`config.mk`:
```
export PLATFORM = asap7
export DESIGN_NAME = id_ex_skid_stage_flat
export DESIGN_NICKNAME = d
export VERILOG_FILES = /design/src/rtl/id_ex_skid_stage_if.sv /design/src/rtl/id_ex_skid_stage.sv /design/src/flat_wrapper.sv
export SDC_FILE = /design/constraint.sdc
export NUM_CORES = 1
export LEC_CHECK = 0
export BUFFER_PORTS_ARGS = -buffer_cell BUFx2_ASAP7_75t_R
export CAP_MARGIN = 20
export CORE_AREA = 1 1 24.2 24.4
export CORNER = TC
export DETAILED_ROUTE_END_ITERATION = 6
export DIE_AREA = 0 0 25.2 25.4
export PLACE_DENSITY = 0.65
export SKIP_LAST_GASP = 1
export SYNTH_ARGS = -nofsm -noshare
export SYNTH_HDL_FRONTEND = slang
export SYNTH_SLANG_ARGS = --single-unit
```
`constraint.sdc`:
```
# times in ps, capacitances in fF
create_clock -name clk -period 250 [get_ports clk]
set_input_delay 12.5 -clock clk [delete_from_list [all_inputs] [get_ports clk]]
set_output_delay 12.5 -clock clk [all_outputs]
set_load 2 [all_outputs]
```
`src/rtl/id_ex_skid_stage_if.sv`:
```
// ID/EX stage-boundary bundle: upstream valid/ready/control/payload plus the EX-side view.
// The stage uses the slave modport; the driving environment uses master.
interface id_ex_skid_stage_if #(
    parameter int CTL_W  = 9,
    parameter int DATA_W = 32,
    parameter int REG_W  = 5
);
    localparam int PL_W = 4*DATA_W + 2*REG_W;

    logic              in_valid;
    logic              in_ready;
    logic [CTL_W-1:0]  ctl_in;
    logic [PL_W-1:0]   data_in;
    logic              out_valid;
    logic              out_ready;
    logic [CTL_W-1:0]  ctl_out;
    logic [PL_W-1:0]   data_out;

    modport slave (
        input  in_valid, ctl_in, data_in, out_ready,
        output in_ready, out_valid, ctl_out, data_out
    );

    modport master (
        output in_valid, ctl_in, data_in, out_ready,
        input  in_ready, out_valid, ctl_out, data_out
    );
endinterface

```
`src/rtl/id_ex_skid_stage.sv`:
```
// Two-entry ID/EX pipeline register with a skid slot, so in_ready can come straight from a
// flop while EX backpressure is absorbed without losing or reordering entries.
module id_ex_skid_stage #(
    parameter int CTL_W  = 9,
    parameter int DATA_W = 32,
    parameter int REG_W  = 5,
    parameter int CNT_W  = 16
) (
    input  logic              clk,
    input  logic              reset,
    input  logic              flush,
    id_ex_skid_stage_if.slave bus,
    output logic [1:0]        occupancy,
    output logic [CNT_W-1:0]  stall_cnt
);
    localparam int PL_W = 4*DATA_W + 2*REG_W;

    localparam logic [1:0] S_EMPTY = 2'd0;
    localparam logic [1:0] S_ONE   = 2'd1;
    localparam logic [1:0] S_TWO   = 2'd2;

    logic [1:0]       state_q, state_nx;
    logic             out_vld_q, skid_vld_q;
    logic             in_ready_q;
    logic [CTL_W-1:0] out_ctl_q, skid_ctl_q;
    logic [PL_W-1:0]  out_data_q, skid_data_q;
    logic [CNT_W-1:0] stall_q;

    logic accept, consume;
    logic load_out_in, load_out_skid, load_skid_in;

    assign accept  = bus.in_valid && in_ready_q;
    assign consume = out_vld_q && bus.out_ready;

    // NOTE: every output of this block gets a default first, so no path leaves a latch behind.
    always_comb begin
        state_nx      = state_q;
        load_out_in   = 1'b0;
        load_out_skid = 1'b0;
        load_skid_in  = 1'b0;
        if (flush) begin
            state_nx = S_EMPTY;
        end else begin
            case (state_q)
                S_EMPTY: begin
                    if (accept) begin
                        state_nx    = S_ONE;
                        load_out_in = 1'b1;
                    end
                end
                S_ONE: begin
                    if (accept && consume) begin
                        load_out_in = 1'b1;
                    end else if (accept) begin
                        state_nx     = S_TWO;
                        load_skid_in = 1'b1;
                    end else if (consume) begin
                        state_nx = S_EMPTY;
                    end
                end
                S_TWO: begin
                    if (consume) begin
                        state_nx      = S_ONE;
                        load_out_skid = 1'b1;
                    end
                end
                default: state_nx = S_EMPTY;
            endcase
        end
    end

    // NOTE: sequential state uses non-blocking assignments so every flop samples pre-edge values.
    always_ff @(posedge clk or negedge reset) begin
        if (!reset) begin
            state_q    <= S_EMPTY;
            out_vld_q  <= 1'b0;
            skid_vld_q <= 1'b0;
            in_ready_q <= 1'b1;
        end else begin
            state_q    <= state_nx;
            out_vld_q  <= (state_nx != S_EMPTY);
            skid_vld_q <= (state_nx == S_TWO);
            in_ready_q <= (state_nx != S_TWO);
        end
    end

    // NOTE: the payload registers are reset too, so outputs read zero during and right after reset.
    always_ff @(posedge clk or negedge reset) begin
        if (!reset) begin
            out_ctl_q   <= '0;
            out_data_q  <= '0;
            skid_ctl_q  <= '0;
            skid_data_q <= '0;
        end else begin
            if (load_out_in) begin
                out_ctl_q  <= bus.ctl_in;
                out_data_q <= bus.data_in;
            end else if (load_out_skid) begin
                out_ctl_q  <= skid_ctl_q;
                out_data_q <= skid_data_q;
            end
            if (load_skid_in) begin
                skid_ctl_q  <= bus.ctl_in;
                skid_data_q <= bus.data_in;
            end
        end
    end

    // Counts EX backpressure independently of flush; sticks at all-ones.
    always_ff @(posedge clk or negedge reset) begin
        if (!reset) begin
            stall_q <= '0;
        end else if (out_vld_q && !bus.out_ready && (stall_q != {CNT_W{1'b1}})) begin
            stall_q <= stall_q + 1'b1;
        end
    end

    assign bus.in_ready  = in_ready_q;
    assign bus.out_valid = out_vld_q;
    assign bus.ctl_out   = out_vld_q ? out_ctl_q : '0;
    assign bus.data_out  = out_data_q;
    assign occupancy     = {skid_vld_q, out_vld_q && !skid_vld_q};
    assign stall_cnt     = stall_q;
endmodule
```
`src/flat_wrapper.sv`:
```
// flat-port wrapper written by rule: the top's interface ports become plain ports
module id_ex_skid_stage_flat 
#(
    parameter int CTL_W  = 9,
    parameter int DATA_W = 32,
    parameter int REG_W  = 5,
    parameter int CNT_W  = 16
)
  (clk, reset, flush, occupancy, stall_cnt, bus_in_valid, bus_ctl_in, bus_data_in, bus_out_ready, bus_in_ready, bus_out_valid, bus_ctl_out, bus_data_out);
  id_ex_skid_stage_if #(.CTL_W(CTL_W), .DATA_W(DATA_W), .REG_W(REG_W)) bus_i ();
  input  logic clk;
  input  logic reset;
  input  logic flush;
  output logic [1:0] occupancy;
  output logic [CNT_W-1:0] stall_cnt;
  input wire logic [$bits(bus_i.in_valid)-1:0] bus_in_valid;
  input wire logic [$bits(bus_i.ctl_in)-1:0] bus_ctl_in;
  input wire logic [$bits(bus_i.data_in)-1:0] bus_data_in;
  input wire logic [$bits(bus_i.out_ready)-1:0] bus_out_ready;
  output wire logic [$bits(bus_i.in_ready)-1:0] bus_in_ready;
  output wire logic [$bits(bus_i.out_valid)-1:0] bus_out_valid;
  output wire logic [$bits(bus_i.ctl_out)-1:0] bus_ctl_out;
  output wire logic [$bits(bus_i.data_out)-1:0] bus_data_out;
  assign bus_i.in_valid = bus_in_valid;
  assign bus_i.ctl_in = bus_ctl_in;
  assign bus_i.data_in = bus_data_in;
  assign bus_i.out_ready = bus_out_ready;
  assign bus_in_ready = bus_i.in_ready;
  assign bus_out_valid = bus_i.out_valid;
  assign bus_ctl_out = bus_i.ctl_out;
  assign bus_data_out = bus_i.data_out;
  id_ex_skid_stage #(.CTL_W(CTL_W), .DATA_W(DATA_W), .REG_W(REG_W), .CNT_W(CNT_W)) u_core (.clk(clk), .reset(reset), .flush(flush), .bus(bus_i), .occupancy(occupancy), .stall_cnt(stall_cnt));
endmodule
```
Word level (Yosys, flattened, before mapping) --
Index checks and enable logic that the tools add are counted. Widths: inputs -> output; s select.
Operators by class: $add $sub $neg 1, equal/unequal tests 5, mux-type cells 22, reduce and logical (&&, ||, !) cells 11
Operator list (count):
- $mux 138 | 2
- $mux 9 | 3
- $add 16x1->16 const B | 1
- $ne 16x16->1 const B | 1
- $mux 2 | 6
- $mux 1 | 9
- $logic_and 1x1->1 | 6
- $pmux 2 s3 | 1
- $eq 2x2->1 const B | 2
- $reduce_bool 2->1 | 2
- $eq 2x1->1 const B | 1
- $logic_not 1->1 | 2
- $logic_not 2->1 | 1
- $ne 2x2->1 const B | 1
- $pmux 1 s2 | 1
Storage, ports and cells: register bits 315, output and inout port bits 167

Depth between registers and ports, before layout --
Gate-level depths: netlist of the first run.
depth after elaboration 7, depth in mapped cells 7, mapped depth without buffers 4

Worst setup path before layout of the first run --
No wires, ideal clock.
kind reg2reg, start register u_core.stall_q[4], in the netlist u_core.stall_cnt[4], end register u_core.stall_q[1], in the netlist u_core.stall_cnt[1], path buffers 1, slack -20.0 ps, arrival 241.4 ps, stages on the path, launching flop included 6, clock period less this slack 270.0 ps, cells stage by stage DFFASRHQNx1 > OR5x1 > OR4x1 > BUFx6f > AND3x1 > XNOR2x1
Between the ends: word-level cells in the longest chain between the ends 2
RTL lines:
- start, declared | RTL line id_ex_skid_stage.sv:27 | logic [CNT_W-1:0] stall_q;
- start signal, assigned | RTL line id_ex_skid_stage.sv:114 | stall_q <= stall_q + 1'b1;
- $ne 16x16->1 | RTL line id_ex_skid_stage.sv:113 | end else if (out_vld_q && !bus.out_ready && (stall_q != {CNT_W{1'b1}})) begin
- $logic_and 1x1->1 | RTL line id_ex_skid_stage.sv:113
Every way passes these cells. A chain may end at the register's enable or synchronous reset.

Worst setup path after layout of the first run --
start register u_core.state_q[0], end register u_core.out_data_q[28], in the netlist u_core.bus.data_out[28]
Between the ends: word-level cells in the longest chain between the ends 4, elaborated cells on any way between the ends 9, those cells by class eq/ne (2); mux (5); reduce/logical (2)
RTL lines:
- start, declared | RTL line id_ex_skid_stage.sv:22 | logic [1:0] state_q, state_nx;
- start signal, assigned | RTL line id_ex_skid_stage.sv:80 | state_q <= state_nx;
- $eq 2x1->1, or another cell as far along | RTL line id_ex_skid_stage.sv:44 | case (state_q)
- $pmux 1 s2 / $mux 1 (equally long branches) | RTL line id_ex_skid_stage.sv:44
- $mux 1 | RTL line id_ex_skid_stage.sv:41 | if (flush) begin
- $mux 138 / $reduce_bool 2->1 (equally long branches)
- end signal, assigned | RTL line id_ex_skid_stage.sv:97 | out_data_q <= bus.data_in;
- end signal, assigned | RTL line id_ex_skid_stage.sv:100 | out_data_q <= skid_data_q;
- end, declared | RTL line id_ex_skid_stage.sv:26 | logic [PL_W-1:0] out_data_q, skid_data_q;
Parallel ways exist; a longest one is shown, timed or not.

==> results of run 1 <==
==> routing by layer <==
layer | GRT usage | vias to the layer above | part of all wire
M1 | - | 6650 | -
M2 | 0.261 | 10008 | 0.34
M3 | 0.213 | 1799 | 0.48
M4 | 0.0272 | 204 | 0.15
M5 | 0.0204 | 2 | 0.033
M6 | 0 | 0 | 0.00033
M7 | 0 | - | 0
==> metrics by stage <==
step | hold WS (ps) | worst slack (ps)
2_1_floorplan | -14.2 | -16.5
3_3_place_gp | 22.7 | -14.9
3_5_place_dp | 22.7 | -17.3
4_1_cts | -22.5 | -15.8
5_1_grt | 0.139 | -27.0
6_report | 3.39 | -20.7
==> cell usage after synthesis <==
cell	instances	area share
AO21x1	2	0.00083
BUFx3	4	0.0017
OR5x1	4	0.0022
OR4x2	1	0.00055
BUFx6f	14	0.0096
DFFASRHQNx1	314	0.56
AO221x1	117	0.080
XNOR2x1	7	0.0058
OA21x2	152	0.073
OAI21x1	1	0.00055
AOI21x1	3	0.0017
AND3x1	6	0.0025
NAND2x1	2	0.00083
INVx2	2	0.00055
AND4x1	4	0.0019
INVx1	316	0.065
XNOR2x2	4	0.0030
NOR3x1	1	0.00076
OR3x1	149	0.061
OR4x1	4	0.0019
BUFx12f	1	0.0012
TIEHIx1	1	0.00021
BUFx2	81	0.028
AO221x2	30	0.023
AND2x2	6	0.0025
AO32x1	1	0.00055
NOR2x1	165	0.068
OR2x2	2	0.00083
==> worst max-delay path: stages (launching register included) <==
cell and delay [ps]:
DFFASRHQNx1 60, INVx1 16, OR5x1 61, BUFx6f 32, BUFx12f 28, NOR2x1 16
AO221x1 24
==> worst max path at each step <==
| stage | startpoint | to | slack, ps | cells after the start |
|---|---|---|---|---|
| 4_1_cts | u_core.skid_vld_q | u_core.bus.data_out[108] | -16 | 6 |
| 3_5_place_dp | u_core.bus.out_valid | u_core.bus.data_out[28] | -17 | 5 |
| 2_1_floorplan | u_core.stall_cnt[2] | u_core.stall_cnt[8] | -16 | 5 |
| 6_report | u_core.state_q[0] | u_core.bus.data_out[28] | -21 | 6 |
| 3_3_place_gp | u_core.skid_vld_q | u_core.bus.data_out[101] | -15 | 6 |
| 5_1_grt | u_core.state_q[0] | u_core.bus.data_out[133] | -27 | 6 |
==> cells by family after synthesis <==
kind of cell | synth area share
buf+inv | 0.106
simple gates | 0.144
flops | 0.561
compound gates | 0.180
xor+xnor | 0.00880
other cells | 0.000206
==> sequential cells by signal, summed over array words and instances, names as in the netlist <==
signal                count
u_core.skid_ctl_q         9
u_core.stall_cnt         16
u_core.bus.out_valid      1
u_core.skid_vld_q         1
u_core.skid_data_q      138
u_core.bus.in_ready       1
u_core.bus.data_out     138
u_core.state_q            1
u_core.out_ctl_q          9
==> area by class of cell <==
type | instances | area (um^2) | share of cell area
multi-input cells | 661 | 70.8 | 0.229
flip-flops and latches | 314 | 119 | 0.385
well taps | 172 | 5.02 | 0.0162
repair buffers | 975 | 79.1 | 0.256
inverters | 318 | 13.9 | 0.0451
clock inverters | 6 | 0.802 | 0.00260
clock buffers | 24 | 6.49 | 0.0210
tie cells | 314 | 13.7 | 0.0445
==> timing repair <==
item / in CTS / in global routing
setup buffers: 4 / 3
endpoints found under the setup margin: 311 / 322
gates resized for setup: 40 / 18
cloned: 2 / 2
pin swaps: 4 / 4
hold buffers: 447 / 99
endpoints found under the hold margin: 508 / 112
==> power by group <==
group          switching (mW)  internal, mW
Sequential              0.306          2.14
Combinational           0.878         0.974
Clock                   0.532         0.558
==> flow_metrics.tcl, run 1 <==
set metrics [dict create \
    fin_ws_ps -20.7 \
    fin_crit_sh 1.08 \
    post-route-min-period_ps 271 \
    num_vias 18663 \
    layout_commonest_cell "BUFx2" \
    layout_common_cells "861 x BUFx2, 316 x INVx1, 314 x DFFASRHQNx1, 314 x TIEHIx1, 163 x NOR2x1" \
    core_area_um2 538 \
    seq_area_frac_synth 0.561 \
    cp.arrival_ps 339 \
    nFillCells 2411 \
    violations "setup timing" \
    cp_max_fo 19 \
    fin_util 0.574 \
    drive_above_1_share 0.462 \
    wl_m4_um 905 \
    p_leak_nw 227 \
    drt_iter0_drc 742 \
    drcViolationCount 0 \
    status "complete, but fails checks" \
    maxSlewViolCount 0 \
    rsz0062_at_grt "true" \
    synth-seq-cells 314 \
    grt_max_degree 60 \
    cap_violations 0 \
    final_area_um2 309 \
    fin_skew_ps 8.42 \
    syn2layout_area_growth_pct 45.7 \
    post_dp_cell_area_um2 257 \
    clockBufferDepth 3 \
    drt-m2-wl_um 2020 \
    finalPower_mw 5.39 \
    hold_violations 0 \
    clk_latency_ps 89 \
    wire_per_inst_um 2.15 \
    syn_inst 1394 \
    slew_headroom 0.174 \
    min_delay_path_depth 5 \
    cp_data_required_time_ps 318 \
    hp-class "input port to register" \
    avgSynthCellArea_um2 0.152 \
    n_antenna_cell 0 \
    synth_warnings 1 \
    end_kind "register" \
    tightest_slew_ps 264 \
    rows 86 \
    max_freq_mhz 3690 \
    start_kind "register" \
    numPortBuffers 318 \
    r2r_cells 6 \
    ir_drop_v 0.00671 \
    io_pins 319 \
    r2r_start "u_core.state_q[0]" \
    antenna_left 0 \
    first_pass_iters 5 \
    clkTransAtPathRegs_ps 17 \
    fin_setup_tns_ps -3374 \
    setup_viol 314 \
    placed_cells 2197 \
    hp-start "bus_data_in[99]" \
    place_congestion 0.577 \
    grt_pass1_wl_um 8940 \
    routed_via_density 6.70 \
    die_h_um 25.4 \
    fin_cells 2784 \
    m3_length_um 2870 \
    grt.overflow.total 0 \
    reg2reg_slack_ps -21 \
    synth_area_um2 212 \
    initial_core_util 0.394 \
    grt_pass1_vias 16780 \
    wl_um 5990 \
    clock_sinks 314 \
    htreeDepth 1 \
    hpwlAfterDp_um 3750 \
    dieArea_um2 640 \
    crit_type "register to register" \
    whs_endpoint "u_core.bus.data_out[99]" \
    cts_tree "done" \
    powerDensity_nw_per_um2 17400 \
    die_w_um 25.2 \
    clock-root-buffer "BUFx8" \
    reg2reg_to "u_core.bus.data_out[28]" \
    nets 2755 \
    synth_cell_types 28 \
    grtUsageTotal 0.107 \
    numCtsBuffers 19 \
]
No activity file was read; power rests on OpenSTA's default activity.
==> run 2, diff against run 1 <==
--- a/config.mk
+++ b/config.mk
@@ -12,6 +12,8 @@
 export DETAILED_ROUTE_END_ITERATION = 6
 export DIE_AREA = 0 0 25.2 25.4
 export PLACE_DENSITY = 0.65
+export REMOVE_ABC_BUFFERS = 1
+export SKIP_CTS_REPAIR_TIMING = 1
 export SKIP_LAST_GASP = 1
 export SYNTH_ARGS = -nofsm -noshare
 export SYNTH_HDL_FRONTEND = slang
==> run 2 against run 1 <==
  * The run ends with hold timing, setup timing unresolved
  * Die area did not move
  * Register-to-register slack worse by 13 ps
  * Via count down 1.4%
  * Non-clock buffer count down 64
  * First-iteration DRC count fell by 15%
  * Sequential share of layout area barely moved
  * Worst setup slack worse by 13 ps
  * Power is 1.1% higher
  * Design area is essentially flat
  * Critical path type unchanged
  * Critical endpoint is now u_core.skid_ctl_q[2]
  * Highest routed layer is now M5
==> flow_metrics.tcl, run 2 (synthesis gave the netlist of run 1 again) <==
set metrics [dict create \
    status "complete, but fails checks" \
    violations "hold timing, setup timing" \
    hp-start "bus_data_in[71]" \
    max_stage_delay_ps 67 \
    post-route-min-period_ps 284 \
    cp.arrival_ps 349 \
    clkTransAtPathRegs_ps 19 \
    crit_slowest_cell "DFFASRHQNx1" \
    m3_length_um 2900 \
    routed_via_density 6.76 \
    critPathBufInv 5 \
    fin_hold_ws_ps -15.8 \
    max_freq_mhz 3530 \
    wire_per_inst_um 2.17 \
    cp_max_fo 9 \
    maxSlewViolCount 0 \
    drive_above_1_share 0.453 \
    slew_headroom 0.681 \
    grt_max_degree 66 \
    finalPower_mw 5.44 \
    cap_violations 0 \
    first_pass_iters 5 \
    layout_commonest_cell "BUFx2" \
    crit_type "register to register" \
    clock-root-buffer "BUFx8" \
    core_area_um2 538 \
    dieArea_um2 640 \
    ir_drop_v 0.00627 \
    layout_common_cells "765 x BUFx2, 316 x INVx1, 314 x DFFASRHQNx1, 314 x TIEHIx1, 155 x NOR2x1" \
    post_dp_cell_area_um2 258 \
    start_kind "register" \
    syn2layout_area_growth_pct 45.7 \
    clock_sinks 314 \
    cp_data_required_time_ps 315 \
    die_w_um 25.2 \
    r2r_start "u_core.skid_vld_q" \
    clockBufferDepth 3 \
    fin_util 0.574 \
    num_vias 18403 \
    end_kind "register" \
    grt_pass1_vias 14422 \
    setup_viol 315 \
    placed_cells 2202 \
    numPortBuffers 318 \
    fin_setup_tns_ps -7641 \
    tightest_slew_ps 102 \
    fin_crit_sh 1.13 \
    powerDensity_nw_per_um2 17600 \
    clk_latency_ps 89 \
    antenna_left 0 \
    die_h_um 25.4 \
    r2r_cells 8 \
    crit_family "buffers and inverters" \
    min_delay_path_depth 4 \
    cts_tree "done" \
    hold_violations 66 \
    io_pins 319 \
    grt_pass1_wl_um 8010 \
    crit_start "u_core.skid_vld_q" \
    numCtsBuffers 19 \
    final_area_um2 309 \
    nets 2691 \
    n_antenna_cell 0 \
    path_cells "INVx2 -> OR4x2 -> BUFx6f -> NOR2x2 -> BUFx12f -> BUFx6f -> BUFx12f -> OA21x2" \
    drt_iter0_drc 630 \
    rsz0062_at_grt "true" \
    initial_core_util 0.394 \
    crit_cells 8 \
    fin_cells 2723 \
    nFillCells 2407 \
    hpwlAfterDp_um 3700 \
    grtUsageTotal 0.0957 \
    drcViolationCount 0 \
    rows 86 \
    dpl_worst_slack_ps -24.8 \
    grt.overflow.total 0 \
    htreeDepth 1 \
    fin_ws_ps -33.5 \
    hp-class "input port to register" \
    fin_skew_ps 8.17 \
    wl_m4_um 838 \
    wl_um 5910 \
    p_leak_nw 234 \
    drt-m2-wl_um 2000 \
    place_congestion 0.568 \
]
run 2: layer usage:
metal / global-route usage / vias to the layer above / share of wire
M1: - / 6524 / -
M2: 0.233 / 9934 / 0.34
M3: 0.186 / 1738 / 0.49
M4: 0.0302 / 207 / 0.14
M5: 0.0207 / 0 / 0.030
M6: 0 / 0 / 0
M7: 0 / - / 0
run 2: final timing paths:
check / end / slack (ps)
worst max-delay path: u_core.skid_ctl_q[2] / -34
worst min-delay path: u_core.bus.data_out[71] / -16
worst max register to register: u_core.skid_ctl_q[2] / -34
worst min register to register: u_core.stall_cnt[15] / 61
max in group asynchronous: u_core.bus.in_ready / 171
min in group asynchronous: u_core.skid_data_q[28] / 4
run 2: power breakdown:
part           leakage [nW]  switching (mW)  internal (mW)
combinational           167           0.884          0.998
clock                  11.1           0.532          0.580
sequential             56.2           0.312           2.14
total                   234            1.73           3.72
run 2: final cells by class:
type,instances,area (um^2),area share
clock buffers,27,6.84,0.0221
clock inverters,6,0.525,0.00170
inverters,318,13.9,0.0451
multi-input cells,661,71.4,0.231
flip-flops and latches,314,119,0.385
well taps,172,5.02,0.0162
tie cells,314,13.7,0.0445
repair buffers,911,78.3,0.253
run 2: worst min-delay path: cells and delay by family:
kind                   cells  cell delay (ps)
AO/OA/AOI/OAI              1               25
buffers and inverters      3               51
==> run 3, diff against run 2 <==
--- a/config.mk
+++ b/config.mk
@@ -5,12 +5,14 @@
 export SDC_FILE = /design/constraint.sdc
 export NUM_CORES = 1
 export LEC_CHECK = 0
+export ABC_AREA = 1
 export BUFFER_PORTS_ARGS = -buffer_cell BUFx2_ASAP7_75t_R
 export CAP_MARGIN = 20
-export CORE_AREA = 1 1 24.2 24.4
+export CORE_AREA = 1 1 24.5 24.7
 export CORNER = TC
 export DETAILED_ROUTE_END_ITERATION = 6
-export DIE_AREA = 0 0 25.2 25.4
+export DIE_AREA = 0 0 25.5 25.7
+export GPL_ROUTABILITY_DRIVEN = 0
 export PLACE_DENSITY = 0.65
 export REMOVE_ABC_BUFFERS = 1
 export SKIP_CTS_REPAIR_TIMING = 1
==> run 3 against run 2 <==
  * The flow still finishes with violations (hold timing, setup timing)
  * Sequential cell count stayed put
  * Clock power is 5% higher
  * Non-clock buffer count is 35 higher
  * Synthesized cell count is 2.8% higher
  * Wire length is 0.17% lower
  * Worst setup slack better by 4.4 ps
  * Global-route usage is 0.20 points lower
  * Critical path depth is 1 higher
  * Area after synthesis is 2.6% higher
  * Sequential share of layout area is 1.1 points lower
  * Core utilization is 0.35 points higher
  * Hold slack worse by 20 ps
==> flow_metrics.tcl, run 3 <==
set metrics [dict create \
    status "complete, but fails checks" \
    violations "hold timing, setup timing" \
    synth_top_area_share 0.547 \
    p_leak_nw 250 \
    fin_ws_ps -29.1 \
    seq_area_frac_synth 0.547 \
    grt_pass1_vias 14775 \
    synth-seq-cells 314 \
    max_freq_mhz 3580 \
    post-route-min-period_ps 279 \
    cpMostUsedCell "BUFx12f" \
    avgSynthCellArea_um2 0.152 \
    cp_data_required_time_ps 316 \
    crit_family "simple AND/OR/NAND/NOR gates" \
    finalPower_mw 5.42 \
    fin_util 0.578 \
    tightest_slew_ps 118 \
    ys.flop_type "DFFASRHQNx1" \
    num_vias 18540 \
    hp-class "input port to register" \
    drt_iter0_drc 374 \
    fin_crit_sh 1.12 \
    routed_via_density 6.63 \
    synth_area_leader_cell "DFFASRHQNx1" \
    critPathBufInv 4 \
    clk_latency_ps 91 \
    wl_um 5900 \
    cap_violations 0 \
    cts_tree "done" \
    clock_sinks 314 \
    synth_warnings 1 \
    fin_cells 2797 \
    p_sw_mw 1.84 \
    synth_cell_types 24 \
    powerDensity_nw_per_um2 17100 \
    fin_hold_ws_ps -35.4 \
    syn_inst 1433 \
    n_antenna_cell 0 \
    grt_max_degree 66 \
    grt.overflow.total 0 \
    layout_common_cells "783 x BUFx2, 314 x INVx1, 314 x DFFASRHQNx1, 314 x TIEHIx1, 151 x OAI21x1" \
    setup_viol 314 \
    path_cells "INVx2 -> NAND2x2 -> AND2x4 -> NOR3x2 -> OR2x6 -> BUFx12f -> BUFx12f -> BUFx6f -> OAI21x1" \
    slew_headroom 0.632 \
    clockBufferDepth 3 \
    antenna_left 0 \
    fin_skew_ps 9.25 \
    ir_drop_v 0.00610 \
    syn2layout_area_growth_pct 46.1 \
    cp_max_fo 8 \
    min_delay_path_depth 3 \
    p_comb_frac 0.348 \
    p_sw_frac 0.340 \
    numPortBuffers 318 \
    grtUsageTotal 0.0937 \
    rows 87 \
    htreeDepth 1 \
    crit_slowest_cell "DFFASRHQNx1" \
    r2r_start "u_core.bus.out_valid" \
    die_w_um 25.5 \
    cp.arrival_ps 345 \
    io_pins 319 \
    hp-start "flush" \
    placed_cells 2265 \
    maxSlewViolCount 0 \
    numCtsBuffers 19 \
    p_int_mw 3.58 \
    crit_type "register to register" \
    start_kind "register" \
    drcViolationCount 0 \
    drive_above_1_share 0.382 \
    core_area_um2 551 \
    synth_common_cells "314 x DFFASRHQNx1, 314 x INVx1, 151 x OAI21x1" \
    nets 2765 \
    r2r_cells 9 \
    wire_per_inst_um 2.11 \
    die_h_um 25.7 \
    synthArstFlopShare 1.00 \
    end_kind "register" \
    reg2reg_slack_ps -29 \
    layout_commonest_cell "BUFx2" \
    pwr-share-clk 0.215 \
    hpwlAfterDp_um 3830 \
    rsz0062_at_grt "true" \
    grt_pass1_wl_um 8020 \
    clock-root-buffer "BUFx8" \
    synth_area_um2 218 \
    seqPwrFrac 0.437 \
    first_pass_iters 4 \
    reg2reg_to "u_core.bus.data_out[2]" \
    clkTransAtPathRegs_ps 18 \
    max_stage_delay_ps 64 \
    ys_top_cells_by_area "DFFASRHQNx1 55%, AOI22x1 9.8%, OAI21x1 8.1%" \
    initial_core_util 0.395 \
    whs_endpoint "u_core.bus.in_ready" \
    fin_setup_tns_ps -5816 \
    hold_violations 131 \
    dieArea_um2 655 \
]
## run 3: worst max path at each step
stage	from	endpoint	slack [ps]	cells past startpoint
after floorplan	u_core.bus.out_valid	u_core.bus.out_valid	-1230	7
after global placement	u_core.bus.out_valid	u_core.bus.data_out[88]	-25	8
after detailed placement	u_core.bus.out_valid	u_core.bus.data_out[101]	-25	8
after CTS	u_core.bus.out_valid	u_core.bus.data_out[88]	-27	8
after global routing	u_core.bus.out_valid	u_core.bus.data_out[52]	-39	9
final	u_core.bus.out_valid	u_core.bus.data_out[2]	-29	9
## run 3: worst reg2reg max path, stage delays in order (launching register included)
cell         delay [ps]
DFFASRHQNx1          64
INVx2                15
NAND2x2              18
AND2x4               25
NOR3x2               14
OR2x6                32
BUFx12f              20
BUFx12f              19
BUFx6f               32
OAI21x1              16
## run 3: power groups by stage
stage          sequential [mW]  combinational [mW]  clock (mW)
2_1_floorplan             2.36                1.20           0
3_3_place_gp              2.39                1.65           0
3_5_place_dp              2.40                1.66           0
4_1_cts                   2.37                1.67        1.17
5_1_grt                   2.39                1.98        1.22
6_report                  2.37                1.89        1.16
## run 3: per-stage QoR
stage / setup WS [ps] / instance area, um^2 / hold WS (ps)
finish: -29.1 / 318 / -35.4
global route: -38.7 / 318 / -37.6
CTS: -27.2 / 274 / -72.7
detailed placement: -25.4 / 266 / 29.1
global placement: -24.6 / 266 / 28.8
floorplan: -1230 / 223 / -14.2
## run 3: cell families after synthesis
logic type             count (synthesis)  synth area share
AO/OA/AOI/OAI                        458             0.245
XOR/XNOR                               8           0.00590
buffers and inverters                417             0.103
flip-flops                           314             0.547
other                                  1          0.000201
AND/OR/NAND/NOR                      235            0.0987
## run 3: cell type report
cell class	count	area (um^2)
clock buffer	28	7.35
multi-input combinational	701	76.6
tie	314	13.7
tap	174	5.07
clock inverter	3	0.408
timing repair buffer	946	81.8
inverter	317	13.9
sequential	314	119
fill	2521	233
## run 3: routing by layer
metal / GRT usage / wire [um] / part of all wire
M2: 0.230 / 2080 / 0.35
M3: 0.183 / 2960 / 0.50
M4: 0.0247 / 657 / 0.11
M5: 0.0237 / 208 / 0.035
M6: 0 / 0 / 0
M7: 0 / 0 / 0
